$ cat src/rtl/m3_pkg.sv
// -----------------------------------------------------------------------------
// m3_pkg
// Shared definitions for the M3 commutation step generator: FSM state
// encoding, step-length floor, dead-time length, last step index and the
// six-step gate drive table. Also provides the step-length clamp helper.
// Drive table entries are packed {hi[2:0], lo[2:0]}, each field ordered {W,V,U}.
// -----------------------------------------------------------------------------
package m3_pkg;

    typedef enum logic [1:0] {
        ST_IDLE = 2'd0,
        ST_RUN  = 2'd1,
        ST_HOLD = 2'd2
    } state_t;

    localparam logic [31:0] STEP_LEN_MIN = 32'd40;
    localparam logic [3:0]  DEAD_CYCLES  = 4'd8;
    localparam logic [2:0]  STEP_LAST    = 3'd5;

    // step: 0 U/V, 1 U/W, 2 V/W, 3 V/U, 4 W/U, 5 W/V
    localparam logic [5:0] DRIVE_TABLE [6] = '{
        6'b001_010,
        6'b001_100,
        6'b010_100,
        6'b010_001,
        6'b100_001,
        6'b100_010
    };

    // Short step requests are raised to the minimum length; no arithmetic
    // is done on the raw input, so nothing can wrap.
    function automatic logic [31:0] clamp_len(input logic [31:0] len);
        return (len < STEP_LEN_MIN) ? STEP_LEN_MIN : len;
    endfunction

endpackage

$ cat src/rtl/m3_step_decode.sv
// -----------------------------------------------------------------------------
// m3_step_decode
// Combinational step index -> gate pattern lookup.
// Ports:
//   i_stepIdx  [2:0]  step index 0..5 (other codes decode to all-off)
//   o_phaseHi  [2:0]  high-side gates {W,V,U}
//   o_phaseLo  [2:0]  low-side gates {W,V,U}
// -----------------------------------------------------------------------------
module m3_step_decode
    import m3_pkg::*;
(
    input  logic [2:0] i_stepIdx,
    output logic [2:0] o_phaseHi,
    output logic [2:0] o_phaseLo
);

    always_comb begin
        o_phaseHi = 3'b000;
        o_phaseLo = 3'b000;
        if (i_stepIdx <= STEP_LAST) begin
            o_phaseHi = DRIVE_TABLE[i_stepIdx][5:3];
            o_phaseLo = DRIVE_TABLE[i_stepIdx][2:0];
        end
    end

endmodule

$ cat src/rtl/m3_phase_step_gen.sv
// -----------------------------------------------------------------------------
// m3_phase_step_gen
// Six-step BLDC commutation generator. Each step lasts L clocks, where
// L = max(roundLenI, 40) is sampled at the start of the step. Supports
// reverse rotation, a force-stop hold that freezes position with gates off,
// and a per-round pulse for the speed calculator.
//
// Ports:
//   clkI          system clock
//   nRstI         asynchronous active-low reset
//   workingI      enable; low returns to idle with everything off
//   m3forceStopI  gates off, step and counter frozen (HOLD)
//   m3invRotateI  1 = reverse step order, sampled at each step advance
//   roundLenI     [31:0] clocks per commutation step
//   phaseHiO      [2:0] high-side gates {W,V,U}
//   phaseLoO      [2:0] low-side gates {W,V,U}
//   stepIdxO      [2:0] current step 0..5
//   nextRoundO    one-cycle pulse on each completed electrical round
//   busyO         1 when not idle
//
// Build option: define M3_DEADTIME_EN to blank both gate sets for the first
// DEAD_CYCLES clocks of every step (step period unchanged).
// -----------------------------------------------------------------------------
module m3_phase_step_gen
    import m3_pkg::*;
(
    input  logic        clkI,
    input  logic        nRstI,
    input  logic        workingI,
    input  logic        m3forceStopI,
    input  logic        m3invRotateI,
    input  logic [31:0] roundLenI,
    output logic [2:0]  phaseHiO,
    output logic [2:0]  phaseLoO,
    output logic [2:0]  stepIdxO,
    output logic        nextRoundO,
    output logic        busyO
);

    state_t      r_state;
    logic [2:0]  r_stepIdx;
    logic [31:0] r_cnt;
    logic [2:0]  r_phaseHi;
    logic [2:0]  r_phaseLo;
    logic        r_nextRound;
    logic        r_busy;

    state_t      w_nextState;
    logic [2:0]  w_nextIdx;
    logic [2:0]  w_advIdx;
    logic [31:0] w_nextCnt;
    logic [31:0] w_reload;
    logic        w_drive;
    logic        w_round;
    logic        w_gate;
    logic [2:0]  w_tblHi;
    logic [2:0]  w_tblLo;

    always_comb begin
        w_reload = clamp_len(roundLenI) - 32'd1;
        if (m3invRotateI)
            w_advIdx = (r_stepIdx == 3'd0) ? STEP_LAST : r_stepIdx - 3'd1;
        else
            w_advIdx = (r_stepIdx == STEP_LAST) ? 3'd0 : r_stepIdx + 3'd1;
    end

    // Next-state logic. workingI low wins over every other input.
    always_comb begin
        w_nextState = r_state;
        w_nextIdx   = r_stepIdx;
        w_nextCnt   = r_cnt;
        w_drive     = 1'b0;
        w_round     = 1'b0;
        if (!workingI) begin
            w_nextState = ST_IDLE;
            w_nextIdx   = 3'd0;
            w_nextCnt   = 32'd0;
        end else begin
            case (r_state)
                ST_IDLE: begin
                    if (!m3forceStopI) begin
                        w_nextState = ST_RUN;
                        w_nextIdx   = 3'd0;
                        w_nextCnt   = w_reload;
                        w_drive     = 1'b1;
                    end
                end
                ST_RUN: begin
                    if (m3forceStopI) begin
                        // Freeze step and counter; gates go off.
                        w_nextState = ST_HOLD;
                    end else if (r_cnt == 32'd0) begin
                        w_nextIdx = w_advIdx;
                        w_nextCnt = w_reload;
                        w_drive   = 1'b1;
                        // A round completes when the sequence wraps in
                        // whichever direction it is turning.
                        w_round   = (!m3invRotateI && r_stepIdx == STEP_LAST) ||
                                    ( m3invRotateI && r_stepIdx == 3'd0);
                    end else begin
                        w_nextCnt = r_cnt - 32'd1;
                        w_drive   = 1'b1;
                    end
                end
                ST_HOLD: begin
                    if (!m3forceStopI) begin
                        // Resume the held step with a full fresh period.
                        w_nextState = ST_RUN;
                        w_nextCnt   = w_reload;
                        w_drive     = 1'b1;
                    end
                end
                default: begin
                    w_nextState = ST_IDLE;
                    w_nextIdx   = 3'd0;
                    w_nextCnt   = 32'd0;
                end
            endcase
        end
    end

    // Decode the step that will be visible after the next edge so the gate
    // outputs can be registered alongside stepIdxO.
    m3_step_decode u_decode (
        .i_stepIdx (w_nextIdx),
        .o_phaseHi (w_tblHi),
        .o_phaseLo (w_tblLo)
    );

`ifdef M3_DEADTIME_EN
    logic [3:0] r_deadCnt;
    logic [3:0] w_nextDead;
    logic       w_stepStart;

    // A step starts on every driven edge except plain countdown in RUN.
    always_comb begin
        w_stepStart = w_drive && ((r_state != ST_RUN) || (r_cnt == 32'd0));
        if (w_stepStart)
            w_nextDead = DEAD_CYCLES;
        else if (r_deadCnt != 4'd0)
            w_nextDead = r_deadCnt - 4'd1;
        else
            w_nextDead = 4'd0;
        w_gate = w_drive && (w_nextDead == 4'd0);
    end

    always_ff @(posedge clkI or negedge nRstI) begin
        if (!nRstI)
            r_deadCnt <= 4'd0;
        else
            r_deadCnt <= w_nextDead;
    end
`else
    assign w_gate = w_drive;
`endif

    // Registered state and outputs.
    always_ff @(posedge clkI or negedge nRstI) begin
        if (!nRstI) begin
            r_state     <= ST_IDLE;
            r_stepIdx   <= 3'd0;
            r_cnt       <= 32'd0;
            r_phaseHi   <= 3'b000;
            r_phaseLo   <= 3'b000;
            r_nextRound <= 1'b0;
            r_busy      <= 1'b0;
        end else begin
            r_state     <= w_nextState;
            r_stepIdx   <= w_nextIdx;
            r_cnt       <= w_nextCnt;
            r_phaseHi   <= w_gate ? w_tblHi : 3'b000;
            r_phaseLo   <= w_gate ? w_tblLo : 3'b000;
            r_nextRound <= w_round;
            r_busy      <= (w_nextState != ST_IDLE);
        end
    end

    assign phaseHiO   = r_phaseHi;
    assign phaseLoO   = r_phaseLo;
    assign stepIdxO   = r_stepIdx;
    assign nextRoundO = r_nextRound;
    assign busyO      = r_busy;

endmodule

$ cat config.mk
export PLATFORM = ihp-sg13g2
export DESIGN_NAME = m3_phase_step_gen
export DESIGN_NICKNAME = d
export VERILOG_FILES = /design/src/rtl/m3_pkg.sv /design/src/rtl/m3_step_decode.sv /design/src/rtl/m3_phase_step_gen.sv
export SDC_FILE = /design/constraint.sdc
export NUM_CORES = 1
export LEC_CHECK = 0
export ABC_AREA = 1
export BUFFER_PORTS_ARGS = -buffer_cell sg13g2_buf_4
export CAP_MARGIN = 15
export CORE_MARGIN = 25
export CORE_UTILIZATION = 38
export DETAILED_ROUTE_END_ITERATION = 10
export GPL_TIMING_DRIVEN = 0
export HOLD_SLACK_MARGIN = 0.12
export PLACE_DENSITY_LB_ADDON = 0.2
export RECOVER_POWER = 25
export SLEW_MARGIN = 0
export SYNTH_ARGS = -nofsm -noshare
export SYNTH_HDL_FRONTEND = slang
export SYNTH_SLANG_ARGS = --single-unit
$ cat constraint.sdc
create_clock -name clkI -period 4.74 [get_ports clkI]
set_input_delay 0.474 -clock clkI [delete_from_list [all_inputs] [get_ports clkI]]
set_output_delay 0.474 -clock clkI [all_outputs]
set_load 0.05 [all_outputs]
Word level (Yosys, flattened, before mapping) --
Memories as Yosys holds them, arrays and structs flattened. Cells that the tools add are included.
Word-level totals: ROM bits 48, memories 1, bits of input ports 37, register bits 45
Cells by class: eq/ne operators 5, reductions and logical operators 11, order comparisons 3, bitwise logic cells 1, muxes and demuxes 31, add/sub/neg operators 4
Memory list:
- (name not given) | words 8, bits a word 6, read ports 1, clocked after Yosys merged registers in 0, write ports 0, line m3_step_decode.sv:22 | o_phaseLo = DRIVE_TABLE[i_stepIdx][2:0];
Operators by type and width (number):
- two-way mux 32 bit | 5
- case mux 32 bit (2 select lines) | 1
- subtractor 32 x 1 -> 32 bit, second input constant | 2
- two-way mux 3 bit | 11
- logical NOT 32 bit | 1
- < comparator 32 x 6 -> 1 bit, second input constant | 1
- two-way mux 6 bit | 2
- case mux 3 bit (3 select lines) | 1
- two-way mux 1 bit | 7
- two-way mux 2 bit | 3
- != test 3 bit, second input constant | 2
- greater-or-equal comparator 4 bit, second input constant | 1
- NOT 3 -> 4 bit | 1
- case mux 2 bit (2 select lines) | 1
- adder 3 x 1 -> 3 bit, second input constant | 1
- equality test 3 bit, second input constant | 1
- <= comparator 3 bit, second input constant | 1
- logical NOT 3 bit | 1
- OR reduction 3 bit | 1
- subtractor 3 x 1 -> 3 bit, second input constant | 1
- equality test 2 x 1 -> 1 bit, second input constant | 1
- equality test 2 bit, second input constant | 1
- logical AND 1 bit | 2
- logical NOT 2 bit | 1
- 5 further kinds | 5

Longest topological paths before layout --
Gate-level depths: netlist of the first run.
depth in word-level cells 13, depth in mapped cells 17, mapped depth without buffers 16

Modules after synthesis --
Synthesis of the first run repeated with hierarchy kept, for this count alone.
Unflattened totals: cells, all modules 469, area, all modules 5926.9 um^2
By module, submodules not included:
- m3_phase_step_gen | times used 1, area an instance 5799.8 um^2, sequential area each 2204.5 um^2, cells each 455
- m3_step_decode | times used 1, area an instance 127.0 um^2, sequential area each 0.0 um^2, cells each 14

Worst setup path before layout of the first run --
No wires, ideal clock.
path type register -> register, start reg r_cnt[1], end reg r_phaseLo[1], in the netlist phaseLoO[1], buffers on the path 1, clock period less this slack 2.027 ns, library setup time 0.119 ns, cell stages (with the launch flop) 17, data arrival time 1.908 ns, required time 4.621 ns, path slack 2.713 ns, path through dfrbpq_1 -> nor2_2 -> nand4_1 -> nor3_2 -> nand4_1 -> nor3_2 -> nand4_1 -> buf_4 -> nor3_2 -> nand3_1 -> nand2_1 -> nor2_1 -> nor2b_2 -> inv_4 -> nor2_2 -> nand2_1 -> nor2_2
Between the ends: word-level cells in the longest chain between the ends 11
RTL lines:
- from (decl) | line m3_phase_step_gen.sv:42 | logic [31:0] r_cnt;
- from (signal assigned) | line m3_phase_step_gen.sv:170 | r_cnt <= w_nextCnt;
- logical NOT 32 bit * | line m3_phase_step_gen.sv:92 | end else if (r_cnt == 32'd0) begin
- two-way mux 3 bit * | line m3_phase_step_gen.sv:92
- two-way mux 3 bit * | line m3_phase_step_gen.sv:89 | if (m3forceStopI) begin
- case mux 3 bit (3 select lines) * | line m3_phase_step_gen.sv:79 | case (r_state)
- two-way mux 3 bit * | line m3_phase_step_gen.sv:74 | if (!workingI) begin
- via u_decode.i_stepIdx[1] | line m3_step_decode.sv:12 | input logic [2:0] i_stepIdx,
- NOT 3 -> 4 bit (implied by the code) | line m3_step_decode.sv:22
- memory (8 x 6 bit)
- two-way mux 6 bit (implied by the code) (2 in a row) | line m3_step_decode.sv:22
- two-way mux 3 bit * | line m3_step_decode.sv:20 | if (i_stepIdx <= STEP_LAST) begin
- two-way mux 3 bit * | line m3_phase_step_gen.sv:172 | r_phaseLo <= w_gate ? w_tblLo : 3'b000;
- to (signal assigned) | line m3_phase_step_gen.sv:172
- to (decl) | line m3_phase_step_gen.sv:44 | logic [2:0] r_phaseLo;
Mark *: on every way through the listed nets, which the timed path passes. The rest lies on a longest branch. The select of a mux whose other input is x is not followed. A chain may end at the register's enable or synchronous reset.

Final worst setup path of the first run --
start reg r_cnt[1], end reg r_cnt[14]
Between the ends: word-level cells in the longest chain between the ends 5
RTL lines (line):
- subtractor 32 x 1 -> 32 bit / logical NOT 32 bit (equally long branches) | m3_phase_step_gen.sv:101, m3_phase_step_gen.sv:92
- two-way mux 32 bit * | m3_phase_step_gen.sv:92
- two-way mux 32 bit * | m3_phase_step_gen.sv:89
- case mux 32 bit (2 select lines) * | m3_phase_step_gen.sv:79
- two-way mux 32 bit * | m3_phase_step_gen.sv:74
Every way passes the cells marked *; elsewhere a longest branch is shown, timed or not. The select of a mux whose other input is x is not followed.

==> results.tsv, run 1 <==
metric	value	unit
max-fanout violation count	0	
Worst-Margin Slew	0.4031	ns
Synth Net Count	504	
ys flop type	dfrbpq_1	
switching share of total power	0.2158	
Util after Layout	0.4557	
Post-Synthesis Cells	467	
pwr/cell area	126.4	nW/um^2
clock latency on the worst-skew pair	0.23	ns
Max VDD drop	0.002065	V
die span in y	174.0	um
Iter 0 DRT Violations	134	
Syn. warnings	1	
status	complete, no violations	
Worst R2R Path Depth	18	
DRC Markers	0	
clock slew at reported path FFs	0.05	ns
top cells by count, synth	88 x nand2_1, 62 x inv_1, 58 x o21ai_1, 48 x nor2_1, 45 x dfrbpq_1	
Num CTS Buffers	9	
vias in the first global route	3352	
Net Sw Power	0.0001855	W
post-synthesis average cell area	12.51	sq um
CP startpoint	r_cnt[1]	
hpwl dp	10630	um
slew margin rel.	0.8392	
via count	3289	
All-Layer GR Usage	0.05968	
I/O pin cnt	48	
n_diodes	0	
Leak	530.7	nW
Detailed Route WL	12980	um
max-cap violation count	0	
Crit Reg-Reg Startpoint	r_cnt[1]	
clock skew	0.006885	ns
CTS H-tree depth	3	
count leader, synth	nand2_1	
achievable frequency	0.3521	GHz
Root Buffer	buf_4	
DR pass1 iterations	4	
fin crit share	0.5991	
Crit Path Max Fanout	8	
# rows	32	
CTS Sinks	45	
first-pass GRT wire length	21360	um
Synth area leader	dfrbpq_1	
area share of the largest cell type after synthesis	0.3775	
sequential power share	0.648	
r2r setup slk	1.90	ns
Starting Density	0.3914	
Hold Crit Class	reg -> reg	
total power	0.0008594	W
Die W	174.0	um
initial antenna violation count	0	
CP endpoint	r_cnt[14]	
post-synthesis sequential area ratio	0.3775	
CP arrival	2.93	ns
Final Slew Violations	0	
Post-Synthesis Cell Area	5841	sq um
Fin Setup TNS	0	ns
Setup Fix Bufs, Post-CTS	0	
Nets	582	
CP Capture Type	register	
WS Path Type	reg -> reg	
Comb pwr share	0.161	
Setup WS pre-CTS	1.906	ns
ranking of synthesized cells by area	dfrbpq_1 38%, nand2_1 11%, o21ai_1 9.0%, nor2_1 6.0%, inv_1 5.8%	
largest net degree at the start of global routing	9	
Setup crit start kind	register	
count of cell types in the netlist	29	
wire per inst	23.78	um
GR Overflow Total	0	
layout cell share with drive strength beyond 1	0.1429	
final weighted congestion in routability-driven placement	0.4937	
cts repair resizes	0	
Internal	0.0006734	W
drt via density	6.024	
area delta synth->final	16.43	%
Port Buf Inserts	47	
Core Area	14920	sq um
Post-DRT Antenna Nets	0	
#FFs+latches synth	45	
clock share of power	0.191	
Clock Path Buffers	2	
post-route worst setup slack	1.900	ns
CP required	4.83	ns
tap cells	0	
final-report setup violation count	0	
RSZ-0062 raised after global routing	no	
hold-fix buffers at CTS	0	
final hold vios	0	
Final Critical Period	2.840	ns
die area	30270	sq um
CTS tree	done	
FF-to-FF End	r_cnt[14]	
-- placed cells by master, fill, tap and decap left out, types with 5 or more instances in the layout --
cell type,netlist,routed
nand3b_1,6,6
o21ai_1,58,58
nor3_1,16,16
nor2_1,48,48
nand4_1,8,8
buf_1,9,31
buf_4,3,57
xnor2_1,20,20
nor2_2,5,5
nand3_1,16,16
a22oi_1,21,21
inv_1,62,65
nand2b_1,8,8
dfrbpq_1,45,45
a21oi_1,24,24
nand2_1,88,88
-- flip-flops by register name, indices dropped and copies added, names as in the netlist --
name	cells
phaseLoO	3
nextRoundO	1
busyO	1
stepIdxO	3
phaseHiO	3
r_state	2
r_cnt	32
-- worst max-delay path, stage by stage (launching register included) --
cell and delay [ns]:
dfrbpq_1 0.21, nor2_2 0.10, nand4_1 0.24, nor3_2 0.18, nand4_1 0.27, nor3_2 0.19
nand4_1 0.15, buf_4 0.13, nor3_2 0.09, buf_1 0.19, o21ai_1 0.09, buf_4 0.09
buf_1 0.16, inv_4 0.06, buf_8 0.08, buf_1 0.18, o21ai_1 0.12, a21o_1 0.13
o21ai_1 0.04
-- logic make-up (layout without fill, tap and decap cells) --
family / after synthesis / after routing / synth area share
and+or+nand+nor: 212 / 212 / 0.3017
AOI/OAI and AO/OA: 108 / 108 / 0.1779
buffers and inverters: 80 / 159 / 0.08824
DFF: 45 / 45 / 0.3775
xor gates and xnor gates: 22 / 22 / 0.05468
-- cell type report --
| type | instances | area (sq um) |
|---|---|---|
| Fill cell | 959 | 8121 |
| Multi-Input combinational cell | 342 | 3121 |
| Sequential cell | 45 | 2205 |
| Timing Repair Buffer | 67 | 812.9 |
| Inverter | 66 | 373.8 |
| Buffer | 14 | 141.5 |
| Clock buffer | 9 | 130.6 |
| Clock inverter | 3 | 16.33 |
-- routing by layer --
layer,up-vias,wire (um),global-route usage
Metal5,-,21,0
Metal4,2,515,0
Metal3,73,5665,0.09263
Metal2,1480,6782,0.1525
Metal1,1734,-,-
-- how the worst min path moves through the flow --
stage | slack, ns | cells past startpoint | from | endpoint
after global placement | 0.28 | 2 | r_cnt[12] | r_cnt[12]
after detailed placement | 0.28 | 2 | r_cnt[9] | r_cnt[9]
after global routing | 0.31 | 2 | r_cnt[9] | r_cnt[9]
after CTS | 0.30 | 2 | r_cnt[9] | r_cnt[9]
after floorplan | 0.27 | 2 | r_cnt[12] | r_cnt[12]
final | 0.29 | 2 | r_cnt[16] | r_cnt[16]
-- per-stage QoR --
stage	area [sq um]	hold WS [ns]	std cells
CTS	6815	0.2985	546
finish	6800	0.2921	546
detailed placement	6668	0.2839	534
global route	6800	0.3106	546
floorplan	5841	0.2679	467
global placement	6523	0.2778	514
-- power groups by stage --
stage | sequential, W | clock, W | combinational (W)
floorplan | 0.000564 | 0 | 0.0000826
global placement | 0.000563 | 0 | 0.000132
detailed placement | 0.000564 | 0 | 0.000138
CTS | 0.000557 | 0.000169 | 0.000139
global route | 0.000558 | 0.000186 | 0.000155
finish | 0.000557 | 0.000164 | 0.000138
Note: power is estimated with default switching activity, not from simulation.
==> inputs of run 2 (changes only) <==
ABC_AREA = 0   (was 1)
clock period = 2.9 ns   (was 4.74 ns; I/O delays follow)
==> run 2 against run 1 <==
Critical endpoint is now r_cnt[12]. Wire length decreased by 0.56%. First-iteration DRC count is 66% higher. Total power rose by 63%. Critical path depth is 5 lower.
==> results.tsv, run 2 <==
metric	value	unit	change
status	complete, no violations		unchanged
CTS tree	done		unchanged
Max VDD drop	0.002821	V	was 0.002065 V
Root Buffer	buf_4		unchanged
CTS Sinks	45		unchanged
Hold Path End	phaseHiO[0]		was r_cnt[16]
max-fanout violation count	0		unchanged
via count	3148		was 3289
Hold Crit Class	in -> reg		was reg -> reg
I/O pin cnt	48		unchanged
Port Buf Inserts	44		was 47
GR Overflow Total	0		unchanged
post-synthesis average cell area	14.33	sq um	was 12.51 sq um
Biggest register	r_cnt		unchanged
CP required	3.01	ns	was 4.83 ns
clock latency on the worst-skew pair	0.23	ns	about the same
commonest cells after routing, fill and taps aside	57 x buf_4, 57 x o21ai_1, 45 x dfrbpq_1, 39 x buf_1, 32 x nor2_1		was 88 x nand2_1, 65 x inv_1, 58 x o21ai_1, 57 x buf_4, 48 x nor2_1
largest net degree at the start of global routing	9		unchanged
top cells by count, synth	57 x o21ai_1, 45 x dfrbpq_1, 32 x nor2_1, 28 x nor3_1, 24 x nand2_1		was 88 x nand2_1, 62 x inv_1, 58 x o21ai_1, 48 x nor2_1, 45 x dfrbpq_1
final-report setup violation count	0		unchanged
#FFs+latches synth	45		unchanged
hold-fix buffers at CTS	0		unchanged
die area	30240	sq um	was 30270 sq um
RSZ-0062 raised after global routing	no		unchanged
cts repair resizes	0		unchanged
fin crit share	0.7208		was 0.5991
max-cap violation count	0		unchanged
Syn. warnings	1		unchanged
DRC Markers	0		unchanged
Crit Reg-Reg Startpoint	r_state[0]		was r_cnt[1]
CP arrival	2.20	ns	was 2.93 ns
All-Layer GR Usage	0.05897		was 0.05968
count of cell types in the netlist	35		was 29
final hold vios	0		unchanged
ys flop type	dfrbpq_1		unchanged
post-route worst setup slack	0.8097	ns	was 1.900 ns
Post-Synthesis Cell Area	5833	sq um	was 5841 sq um
first-pass GRT wire length	20750	um	was 21360 um
n_diodes	0		unchanged
r2r setup slk	0.81	ns	was 1.90 ns
drt via density	6.504		was 6.024
number of flip-flops in the largest register	32		unchanged
Num CTS Buffers	9		unchanged
clock slew at reported path FFs	0.04	ns	was 0.05 ns
Nets	520		was 582
slew margin rel.	0.8377		was 0.8392
Iter 0 DRT Violations	222		was 134
area delta synth->final	15.96	%	was 16.43%
area share of the largest cell type after synthesis	0.3780		was 0.3775
Core Area	14920	sq um	unchanged
final weighted congestion in routability-driven placement	0.4850		was 0.4937
Synth area leader	dfrbpq_1		unchanged
Worst R2R Path Depth	13		was 18
tap cells	0		unchanged
Final Critical Period	2.090	ns	was 2.840 ns
clock skew	0.006636	ns	was 0.006885 ns
count leader, synth	o21ai_1		was nand2_1
FF-to-FF End	r_cnt[12]		was r_cnt[14]
Die W	173.9	um	was 174.0 um
hold path cells	2		unchanged
CP Capture Type	register		unchanged
WS Path Type	reg -> reg		unchanged
Post-DRT Antenna Nets	0		unchanged
Worst Hold Launch	workingI		was r_cnt[16]
Setup Fix Bufs, Post-CTS	0		unchanged
Worst-Margin Slew	0.4071	ns	was 0.4031 ns
ranking of synthesized cells by area	dfrbpq_1 38%, o21ai_1 8.9%, xnor2_1 5.0%, nor3_1 4.4%, nor2_1 4.0%		was dfrbpq_1 38%, nand2_1 11%, o21ai_1 9.0%, nor2_1 6.0%, inv_1 5.8%
Post-Synthesis Cells	407		was 467
# rows	32		unchanged
Leak	545.8	nW	was 530.7 nW
Setup crit start kind	register		unchanged
DR pass1 iterations	4		unchanged
layout cell share with drive strength beyond 1	0.1674		was 0.1429
pwr/cell area	207.1	nW/um^2	was 126.4 nW/um^2
Setup WS pre-CTS	0.8496	ns	was 1.906 ns
Detailed Route WL	12910	um	was 12980 um
Final Slew Violations	0		unchanged
post-synthesis sequential area ratio	0.3780		was 0.3775
Starting Density	0.3909		was 0.3914
CTS H-tree depth	3		unchanged
initial antenna violation count	0		unchanged
Synth Net Count	444		was 504
achievable frequency	0.4784	GHz	was 0.3521 GHz
Fin Setup TNS	0	ns	unchanged
hpwl dp	10440	um	was 10630 um
CP startpoint	r_state[0]		was r_cnt[1]
die span in y	173.9	um	was 174.0 um
vias in the first global route	3255		was 3352
Crit Path Max Fanout	8		unchanged
Clock Path Buffers	2		unchanged
wire per inst	26.68	um	was 23.78 um
## run 2: changes by cell type in the layout (fill, tap and decap cells not counted), sizes merged, moves of 7 or more
cell / delta
nor2: -21
and2: +8
or2: +11
nand2: -68
nor3: +13
a221oi: +7
nor4: +8
buf: +16
inv: -57
nor2b: +11
## run 2: cell type report
cell class,instances,area (sq um)
buffer,32,344.7
clock buffer,9,130.6
clock inverter,3,16.33
fill,913,8158
inverter,9,48.99
multi-input combinational,321,3235
sequential,45,2205
timing repair buffer,65,783.8
## run 2: cell families after synthesis
family | share of synthesized area
buffers and inverters | 0.06750
flip-flops | 0.3780
AND/OR/NAND/NOR | 0.2884
XOR/XNOR | 0.06222
AO/OA/AOI/OAI | 0.1912
multiplexers | 0.01275
## run 2: how the worst max path moves through the flow
stage / to / slack [ns]
CTS: r_cnt[11] / 0.83
floorplan: r_cnt[30] / 1.33
global placement: r_cnt[30] / 0.94
finish: r_cnt[12] / 0.81
detailed placement: r_cnt[18] / 0.85
global route: r_cnt[12] / 0.61
## run 2: report_power, final
group | switching (W) | total, W | internal (W)
clock network | 0.000137 | 0.000255 | 0.000117
registers | 0.0000277 | 0.000925 | 0.000897
logic | 0.000123 | 0.000221 | 0.0000979
total | 0.000288 | 0.00140 | 0.00111
## run 2: worst max-delay path, cell delays in order, from the launching register on
cell	delay, ns
dfrbpq_1	0.17
buf_1	0.08
buf_1	0.16
nor2b_2	0.19
nand2_1	0.19
nand2b_1	0.13
buf_1	0.13
nor2_1	0.07
buf_2	0.10
buf_1	0.20
buf_2	0.16
buf_1	0.20
nand3_1	0.13
nand3_1	0.06
## run 2: stage by stage
stage	power, W	instance area, sq um	hold slack, ns	utilization	std cells
floorplan	0.001065	5833	0.2605	-	407
global placement	0.001144	6472	0.2790	0.4337	451
detailed placement	0.001155	6624	0.2839	0.4439	472
CTS	0.001409	6771	0.1963	0.4538	484
global route	0.001461	6764	0.1936	0.4533	484
finish	0.001401	6764	0.2138	0.4533	484
## run 2: layer usage
layer / track usage / share of wire / wire length [um] / vias up
Metal5: 0 / 0 / 0 / -
Metal4: 0.0005800 / 0.043 / 551 / 0
Metal3: 0.09852 / 0.47 / 6066 / 74
Metal2: 0.1412 / 0.49 / 6292 / 1437
Metal1: - / - / - / 1637
